===== src/rtl/part_select_pkg.sv =====
// part_select_pkg: shared FSM state type and field-count/index-width helpers for the part-select serializer
package part_select_pkg;
  typedef enum logic [0:0] {IDLE, EMIT} state_t;
  function automatic int calc_nf(input int data_w, input int field_w);
    return data_w / field_w;
  endfunction
  function automatic int calc_idx_w(input int data_w, input int field_w);
    return $clog2(calc_nf(data_w, field_w)) + 1;
  endfunction
endpackage


===== src/rtl/part_select_serializer_field_mux.sv =====
// field_mux: picks one FIELD_W slice of a word by index, walking up from the LSB or down from the MSB
module field_mux
  import part_select_pkg::*;
#(
  parameter int DATA_W = 32,
  parameter int FIELD_W = 8,
  parameter int IDX_W = calc_idx_w(DATA_W, FIELD_W)
) (
  input  logic [DATA_W-1:0]  i_word,
  input  logic [IDX_W-1:0]   i_idx,
  input  logic               i_msb_first,
  output logic [FIELD_W-1:0] o_field
);
  localparam int AW = (DATA_W > 1) ? $clog2(DATA_W) : 1;
  logic [AW-1:0] w_lo, w_hi;
  assign w_lo = AW'(i_idx * FIELD_W);
  assign w_hi = AW'(DATA_W - 1 - i_idx * FIELD_W);
  assign o_field = i_msb_first ? i_word[w_hi -: FIELD_W] : i_word[w_lo +: FIELD_W];
endmodule


===== src/rtl/part_select_serializer.sv =====
// part_select_serializer: splits a signed word into unsigned FIELD_W fields, one per cycle, LSB- or MSB-first.
// Optional out_sign port (captured word's sign bit) enabled by macro PART_SELECT_SER_SIGN_EN.
module part_select_serializer
  import part_select_pkg::*;
#(
  parameter int DATA_W = 32,
  parameter int FIELD_W = 8
) (
  input  logic                     clk,
  input  logic                     rst_n,
  input  logic                     in_valid,
  output logic                     in_ready,
  input  logic signed [DATA_W-1:0] in_data,
  input  logic                     in_msb_first,
  output logic                     out_valid,
  input  logic                     out_ready,
  output logic [FIELD_W-1:0]       out_data,
  output logic                     out_last
`ifdef PART_SELECT_SER_SIGN_EN
  ,
  output logic                     out_sign
`endif
);
  localparam int NF = calc_nf(DATA_W, FIELD_W);
  localparam int IW = calc_idx_w(DATA_W, FIELD_W);
  if (FIELD_W < 1 || FIELD_W > DATA_W || DATA_W % FIELD_W != 0) begin : g_param_err
    $error("part_select_serializer: FIELD_W must divide DATA_W and not exceed it");
  end
  state_t            r_state;
  logic [IW-1:0]     r_idx;
  logic [DATA_W-1:0] r_word;
  logic              r_msb;
  logic              w_last_idx, w_accept;
  assign w_last_idx = r_idx == IW'(NF - 1);
  assign out_valid  = r_state == EMIT;
  assign out_last   = out_valid & w_last_idx;
  // The only combinational ready path: a finishing word frees the slot in the same cycle
  assign in_ready   = rst_n & ((r_state == IDLE) | (out_valid & w_last_idx & out_ready));
  assign w_accept   = in_valid & in_ready;
  always_ff @(posedge clk or negedge rst_n) begin
    if (!rst_n) begin
      r_state <= IDLE;
      r_idx   <= '0;
      r_word  <= '0;
      r_msb   <= 1'b0;
    end else if (w_accept) begin
      r_state <= EMIT;
      r_idx   <= '0;
      r_word  <= in_data;
      r_msb   <= in_msb_first;
    end else if (out_valid & out_ready) begin
      if (w_last_idx) r_state <= IDLE;
      else r_idx <= r_idx + IW'(1);
    end
  end
  field_mux #(.DATA_W(DATA_W), .FIELD_W(FIELD_W), .IDX_W(IW)) u_field_mux (
    .i_word      (r_word),
    .i_idx       (r_idx),
    .i_msb_first (r_msb),
    .o_field     (out_data)
  );
`ifdef PART_SELECT_SER_SIGN_EN
  logic r_sign;
  always_ff @(posedge clk or negedge rst_n) begin
    if (!rst_n) r_sign <= 1'b0;
    else if (w_accept) r_sign <= in_data[DATA_W-1];
  end
  assign out_sign = out_valid & r_sign;
`endif
endmodule


===== config.mk =====
export PLATFORM = asap7
export DESIGN_NAME = part_select_serializer
export DESIGN_NICKNAME = d
export VERILOG_FILES = /design/src/rtl/part_select_pkg.sv /design/src/rtl/part_select_serializer_field_mux.sv /design/src/rtl/part_select_serializer.sv
export SDC_FILE = /design/constraint.sdc
export NUM_CORES = 1
export LEC_CHECK = 0
export ABC_AREA = 1
export BUFFER_PORTS_ARGS = -buffer_cell BUFx2_ASAP7_75t_R
export CORE_ASPECT_RATIO = 0.7
export CORE_MARGIN = 1
export CORE_UTILIZATION = 35
export CORNER = BC
export DETAILED_ROUTE_END_ITERATION = 16
export GPL_ROUTABILITY_DRIVEN = 0
export PLACE_DENSITY = 0.62
export SETUP_SLACK_MARGIN = 30.0
export SKIP_LAST_GASP = 1
export SYNTH_ARGS = -nofsm -noshare
export SYNTH_HDL_FRONTEND = slang
export SYNTH_SLANG_ARGS = --single-unit

===== constraint.sdc =====
# times in ps, capacitances in fF
create_clock -name clk -period 410 [get_ports clk]
set_input_delay 82 -clock clk [delete_from_list [all_inputs] [get_ports clk]]
set_output_delay 82 -clock clk [all_outputs]
set_load 10 [all_outputs]

==> flow_summary.ini, run 1 <==
[status]
status = finished, final reports clean

[timing]
setup-violations-final = 0
max-slew-margin-rel_pct = 50.8
layout_setup_ws_ps = 88.7
drv_slew = 0
finalCritPeriodShare_pct = 78.4
fin_setup_tns_ps = 0
worst_pin_slew_ps = 157
min_period_ps = 321
rsz0062_at_grt = false
worst_clock_skew_ps = 2.50
final_hold_viol_count = 0
fmax_mhz = 3110

[clocking]
clkTransAtPathRegs_ps = 17
post-cts-setup-buffers = 0
hold_buffers = 0
cts_max_level = 2
cts-root-buf = BUFx4
cts_max_path_buffers = 2
cts_made_buffers = 5
clk-insertion-delay-late_ps = 42
clkSinkCount = 37
cts_resized = 0
cts_tree = done

[layout]
finalNetCount = 401
drive_gt1_share_pct = 19.7
antenna_cells = 0
seq_area_um2 = 14.0
layout_commonest_cell = NOR2x1
syn2layout_area_growth_pct = 17.0
layout_common_cells = NOR2x1 (73), BUFx2 (48), INVx1 (40)
num-fill-cells = 570
multi_input_area_um2 = 20.0

[worst_setup_path]
critical_path.startpoint = r_msb
path_max_fanout = 9
crit_type = register to output pin
crit_path_top_delay_cell = DFFASRHQNx1
arrival_ps = 239
crit_path_start_kind = register
rr_startpoint = r_idx[0]
worstPathRequired_ps = 328
cpPeakStageDelay_ps = 70
crit_family = buffers and inverters
path_buf_inv = 2
worstPathCellList = INVx1, AOI221x1, AOI22x1, BUFx2
critPathCaptureType = output pin

[place]
dp_hpwl_um = 579
place_ws_ps = 126
numPortBuffers = 47

[route]
vias = 2627
drtIter0Drc = 41
wl_per_cell_um = 1.81
antenna_left = 0
wl_um = 773
viasPerCell = 6.15
first_pass_iters = 4
drc = 0

[global_routing]
grt_pass1_wl_um = 1200
grt_max_degree = 36
grt_pass1_vias = 2343
grt_usage_pct = 6.29
overflow = 0

[logic_synthesis]
synth.top_cell.area_share_pct = 37.3
syn_avg_cell_area_um2 = 0.130
synth_seq_cells = 37
synth.cell_area_um2 = 37.6
yosysSeqAreaShare_pct = 37.3
ys_warn_count = 1
synthDistinctLibCells = 21
synth_area_leader_cell = DFFASRHQNx1
syn_inst = 288
ys_top_cells_by_area = DFFASRHQNx1 (37%), NOR2x1 (17%), AOI21x1 (11%)

[run]
drv_cap = 0

[die]
die_h_um = 10.7
initial_core_util_pct = 36.4
ios = 48
dieArea_um2 = 153
core_area_um2 = 103
chipWidth_um = 14.4
num_rows = 31

[worst_hold_path]
min_path_type = primary input to asynchronous set/reset pin

[pwr]
leakage_nw = 18.0
cellPowerDensity_nw_per_um2 = 24800
irDropWorstVdd_uv = 4250
final timing paths:
kind                                     to  cells after the start  slack (ps)
max in group asynchronous         out_valid                      2         305
worst min-delay path              r_word[7]                      1          45
worst max register to register     r_idx[2]                      7         127
worst min register to register    r_word[8]                      3          51
worst max-delay path            out_data[6]                      4          89
min in group clk                 r_word[25]                      3          50
sequential cells by signal, summed over array words and instances, names as in the netlist:
register   count
out_valid      1
r_idx          3
r_msb          1
r_word        32
cells in the mapped netlist:
| cell | instances |
|---|---|
| NOR2x1 | 73 |
| INVx1 | 40 |
| DFFASRHQNx1 | 37 |
| AOI21x1 | 34 |
| AO21x1 | 23 |
| OAI21x1 | 17 |
| NAND2x1 | 14 |
| BUFx2 | 12 |
| AOI221x1 | 8 |
| OA21x2 | 8 |
| AO22x1 | 4 |
| AOI22x1 | 4 |
| BUFx3 | 4 |
| BUFx6f | 3 |
| AND3x1 | 1 |
| BUFx5 | 1 |
| NAND2x2 | 1 |
| NAND3x1 | 1 |
| NAND3x2 | 1 |
| NOR2x2 | 1 |
| TIEHIx1 | 1 |
layer usage:
layer	track usage [%]	up-vias	share of wire, %	wire length (um)
M1	-	1041	-	-
M2	16.3	1434	46	358
M3	10.2	128	41	316
M4	2.63	24	9.7	75
M5	1.92	0	3.0	23
M6	0	0	0	0
M7	0	-	0	0
layout make-up:
type	instances	share of cell area (%)
Sequential cell	37	31.9
Clock buffer	7	1.73
Tie cell	37	3.68
Inverter	40	3.98
Multi-Input combinational cell	190	45.4
Clock inverter	1	0.166
Tap cell	62	4.11
Timing Repair Buffer	53	8.99
logic make-up after synthesis:
| group | share of synthesized area (%) |
|---|---|
| other | 0.116 |
| AOI/OAI and AO/OA | 30.7 |
| buffers and inverters | 9.39 |
| DFF | 37.3 |
| and+or+nand+nor | 22.5 |
stage by stage:
stage | instances | hold slack, ps | utilization (%) | area (um2) | power [mW]
floorplan | 324 | 47.6 | - | 39.1 | 0.913
global placement | 419 | 51.2 | 41.8 | 43.1 | 1.00
detailed placement | 419 | 51.6 | 41.8 | 43.1 | 1.01
CTS | 427 | 46.6 | 42.6 | 43.9 | 1.10
global route | 427 | 46.5 | 42.6 | 43.9 | 1.13
finish | 427 | 45.3 | 42.6 | 43.9 | 1.09
power breakdown:
group	internal, mW	switching [mW]	total (mW)
combinational	0.238	0.484	0.721
clock	0.0445	0.0474	0.0919
sequential	0.240	0.0378	0.278
total	0.522	0.569	1.09
No activity file was read; power rests on OpenSTA's default activity.
==> run 2: changes to the inputs <==
--- a/config.mk
+++ b/config.mk
@@ -13,7 +13,7 @@
 export CORNER = BC
 export DETAILED_ROUTE_END_ITERATION = 16
 export GPL_ROUTABILITY_DRIVEN = 0
-export PLACE_DENSITY = 0.62
+export PLACE_DENSITY = 0.63
 export SETUP_SLACK_MARGIN = 30.0
 export SKIP_LAST_GASP = 1
 export SYNTH_ARGS = -nofsm -noshare
==> constraint.sdc (replaced) <==
# times in ps, capacitances in fF
create_clock -name clk -period 285 [get_ports clk]
set_input_delay 57 -clock clk [delete_from_list [all_inputs] [get_ports clk]]
set_output_delay 57 -clock clk [all_outputs]
set_load 10 [all_outputs]
==> flow_summary.ini, run 2 (same netlist as run 1, synthesis figures left out) <==
[status]
status = finished, final reports clean

[timing]
drv_slew = 0
final_hold_viol_count = 0
fin_setup_tns_ps = 0
rsz0062_at_grt = true
finalCritPeriodShare_pct = 93.4
layout_setup_ws_ps = 18.8
fmax_mhz = 3760
min_period_ps = 266
max-slew-margin-rel_pct = 63.7
setup-violations-final = 0
worst_pin_slew_ps = 116
worst_clock_skew_ps = 2.35

[global_routing]
grt_pass1_vias = 2664
overflow = 0
grt_usage_pct = 6.84
grt_max_degree = 37
grt_pass1_wl_um = 1310

[layout]
layout_commonest_cell = NOR2x1
instances_no_fill = 445
drive_gt1_share_pct = 24.5
finalNetCount = 419
antenna_cells = 0
reg_top3 = r_word x32, r_idx x3
largest_register = r_word
layout_common_cells = NOR2x1 (72), INVx1 (39), BUFx2 (39)
largest_reg_flops = 32
syn2layout_area_growth_pct = 24.7

[die]
dieArea_um2 = 153
chipWidth_um = 14.4
initial_core_util_pct = 36.4
num_rows = 31
core_area_um2 = 103
die_h_um = 10.7
ios = 48

[worst_setup_path]
crit_family = buffers and inverters
critPathCaptureType = output pin
path_buf_inv = 3
crit_path_top_delay_cell = DFFASRHQNx1
arrival_ps = 209
crit_path_start_kind = register
cpPeakStageDelay_ps = 54
worstPathCellList = INVx3, BUFx12f, OAI21x1, AO21x1, AO21x1, NAND2x1, BUFx6f
worstPathRequired_ps = 228
crit_type = register to output pin
path_max_fanout = 8
cpMostUsedCell = AO21x1

[route]
top_layer = M5
first_pass_iters = 3
drtIter0Drc = 54
wl_um = 844
wl_m2_um = 379
drc = 0
vias = 2794
dr_wl_m4_um = 81
route.m3.wl_um = 360
viasPerCell = 6.28
antenna_left = 0
wl_per_cell_um = 1.90

[place]
numPortBuffers = 47
dp_hpwl_um = 619
dp_cells = 423
place_ws_ps = 31.5

[clocking]
clkSinkCount = 37
clkTransAtPathRegs_ps = 17
cts_made_buffers = 5
hold_buffers = 0
cts_max_level = 2
clk-insertion-delay-late_ps = 42
cts_max_path_buffers = 2
cts_tree = done
cts-root-buf = BUFx4

[pwr]
cellPowerDensity_nw_per_um2 = 37700
finalPower_mw = 1.77
irDropWorstVdd_uv = 6480
leakage_nw = 20.8

[worst_hold_path]
min_path_type = primary input to asynchronous set/reset pin

[run]
drv_cap = 0
-- run 2: cell types whose count changed in the layout (fill, tap and decap cells not counted), sizes merged --
cell,previous run,this run
BUF,60,78
-- run 2: report_power, final --
part	total [mW]	switching, mW	internal, mW
Clock	0.132	0.0675	0.0641
Sequential	0.393	0.0475	0.345
Combinational	1.24	0.751	0.490
Total	1.77	0.866	0.900
-- run 2: per-stage QoR --
| step | util (%) | area, um2 | hold WS (ps) |
|---|---|---|---|
| after floorplan | - | 39.1 | 40.1 |
| after global routing | 45.5 | 46.8 | 8.44 |
| final | 45.5 | 46.8 | 10.4 |
| after global placement | 42.3 | 43.6 | 50.9 |
| after CTS | 45.1 | 46.5 | 8.70 |
| after detailed placement | 42.3 | 43.6 | 50.7 |
-- run 2: per-layer routing --
layer	vias up	global-route usage [%]
M5	0	1.39
M4	23	2.63
M3	137	12.2
M6	0	0
M1	1077	-
M7	-	0
M2	1557	17.3
-- run 2: layout make-up --
type / instances / area [um2]
Clock buffer: 7 / 0.758
Clock inverter: 1 / 0.0729
Fill cell: 563 / 56.2
Inverter: 40 / 1.78
Multi-Input combinational cell: 190 / 20.0
Sequential cell: 37 / 14.0
Tap cell: 62 / 1.81
Tie cell: 37 / 1.62
Timing Repair Buffer: 71 / 6.74
-- run 2: final timing paths --
kind,cells after the start,to,startpoint,slack [ps]
max in group asynchronous,2,r_word[26],rst_n,218
hold / removal,1,out_valid,rst_n,10
hold reg to reg,3,r_word[15],r_word[15],51
min in group clk,3,r_word[20],in_data[20],25
setup / recovery,7,out_data[3],r_idx[0],19
setup reg to reg,9,r_word[11],r_idx[0],55
-- run 2: timing repair --
| action | CTS | global route |
|---|---|---|
| pin swaps | 7 | 5 |
| setup buffers | 10 | 2 |
| endpoints found under the setup margin | 10 | 10 |
| cloned | 2 | 0 |
| endpoints found under the hold margin | 0 | 0 |
| resized for setup | 35 | 7 |
==> run 3: changes to the inputs <==
--- a/config.mk
+++ b/config.mk
@@ -13,7 +13,7 @@
 export CORNER = BC
 export DETAILED_ROUTE_END_ITERATION = 16
 export GPL_ROUTABILITY_DRIVEN = 0
-export PLACE_DENSITY = 0.63
+export PLACE_DENSITY = 0.64
 export SETUP_SLACK_MARGIN = 30.0
 export SKIP_LAST_GASP = 1
 export SYNTH_ARGS = -nofsm -noshare
==> flow_summary.ini, run 3 (same netlist as run 1, synthesis figures left out) <==
[global_routing]
grt_usage_pct = 6.76
grt.busiest_layer = M2
overflow = 0
grtUsagem3_pct = 11.7
grt_pass1_wl_um = 1290
use_m2_pct = 17.5
grt_pass1_vias = 2543
use_m4_pct = 2.40
grt_max_degree = 34

[layout]
fin_util_pct = 45.6
syn2layout_area_growth_pct = 25.2
largest_reg_flops = 32
layout_commonest_cell = NOR2x1
antenna_cells = 0
drive_gt1_share_pct = 24.5
finalNetCount = 420
reg_top3 = r_word x32, r_idx x3
largest_register = r_word
layout_common_cells = NOR2x1 (72), BUFx2 (40), INVx1 (39)

[timing]
min_period_ps = 263
finalCritPeriodShare_pct = 92.4
max-slew-margin-rel_pct = 60.0
final_hold_viol_count = 0
worst_clock_skew_ps = 2.64
setup-violations-final = 0
drv_slew = 0
rsz0062_at_grt = true
worst_pin_slew_ps = 128
layout_setup_ws_ps = 21.7
fin_setup_tns_ps = 0
fmax_mhz = 3800

[route]
first_pass_iters = 4
route.m3.wl_um = 349
dr_wl_m4_um = 65
vias = 2766
drtIter0Drc = 38
wl_um = 812
antenna_left = 0
wl_m2_um = 377
drc = 0
wl_per_cell_um = 1.82
viasPerCell = 6.20

[pwr]
irDropWorstVdd_uv = 6030
p_switching_mw = 0.866
leakage_nw = 21.0
cellPowerDensity_nw_per_um2 = 37400
finalPower_mw = 1.76
pwr-share-comb_pct = 70.8
seq_power_share_pct = 22.3
internal-power_mw = 0.894
switching_share_pct = 49.2
clkPwrFrac_pct = 6.9

[status]
status = finished, final reports clean

[die]
ios = 48
chipWidth_um = 14.4
initial_core_util_pct = 36.4
core_area_um2 = 103
die_h_um = 10.7
num_rows = 31
dieArea_um2 = 153

[run]
drv_cap = 0

[worst_setup_path]
critPathCaptureType = output pin
worstPathRequired_ps = 228
arrival_ps = 206
path_max_fanout = 5
crit_type = register to output pin
crit_path_start_kind = register

[clocking]
cts_max_level = 2
cts_made_buffers = 5
clkTransAtPathRegs_ps = 17
cts_max_path_buffers = 2
cts_tree = done
hold_buffers = 0
clk-insertion-delay-late_ps = 42
cts-root-buf = BUFx4
clkSinkCount = 37

[worst_hold_path]
min_path_type = primary input to register

[place]
place_ws_ps = 23.0
dp_hpwl_um = 604
numPortBuffers = 47
run 3: layout make-up:
class | instances | area [um2]
fill | 541 | 56.0
multi-input combinational | 191 | 20.2
sequential | 37 | 14.0
timing repair buffer | 71 | 6.90
tap | 62 | 1.81
inverter | 40 | 1.76
tie | 37 | 1.62
clock buffer | 8 | 0.729
run 3: per-stage QoR:
step,instance area [um2],std cells,hold slack [ps]
2_1_floorplan,39.1,324,40.1
3_3_place_gp,43.7,425,49.6
3_5_place_dp,43.7,425,50.2
4_1_cts,46.0,439,25.0
5_1_grt,47.0,446,23.0
6_report,47.0,446,25.3
run 3: final timing paths:
check	depth (start not counted)	start	to	slack, ps
max in group asynchronous	2	rst_n	r_word[28]	227
min in group asynchronous	2	rst_n	r_word[13]	35
worst min register to register	3	r_word[7]	r_word[7]	51
worst max register to register	10	r_idx[0]	r_word[7]	50
worst max-delay path	7	r_idx[1]	out_data[1]	22
worst min-delay path	3	in_data[24]	r_word[24]	25
run 3: power by group through the flow:
stage	sequential, mW	clock [mW]	combinational [mW]
2_1_floorplan	0.390	0	0.923
3_3_place_gp	0.404	0	1.05
3_5_place_dp	0.407	0	1.06
4_1_cts	0.394	0.124	1.20
5_1_grt	0.396	0.129	1.29
6_report	0.392	0.121	1.25
run 3: layer usage:
layer | share of wire (%) | up-vias
M2 | 46 | 1530
M4 | 8.0 | 20
M6 | 0 | 0
M3 | 43 | 136
M1 | - | 1080
M7 | 0 | -
M5 | 2.3 | 0
run 3: critical path, cell delays in order (launching register included):
cell and delay, ps:
DFFASRHQNx1 52, BUFx6f 18, BUFx3 17, OAI21x1 10, AO21x1 18, AO21x1 17
NAND2x1 12, BUFx6f 17
run 3: what timing repair did:
action | CTS | global route
resized for setup | 36 | 12
pin swaps | 6 | 3
cloned | 1 | 0
hold endpoints to repair | 0 | 0
setup endpoints to repair | 10 | 10
setup buffers | 5 | 7
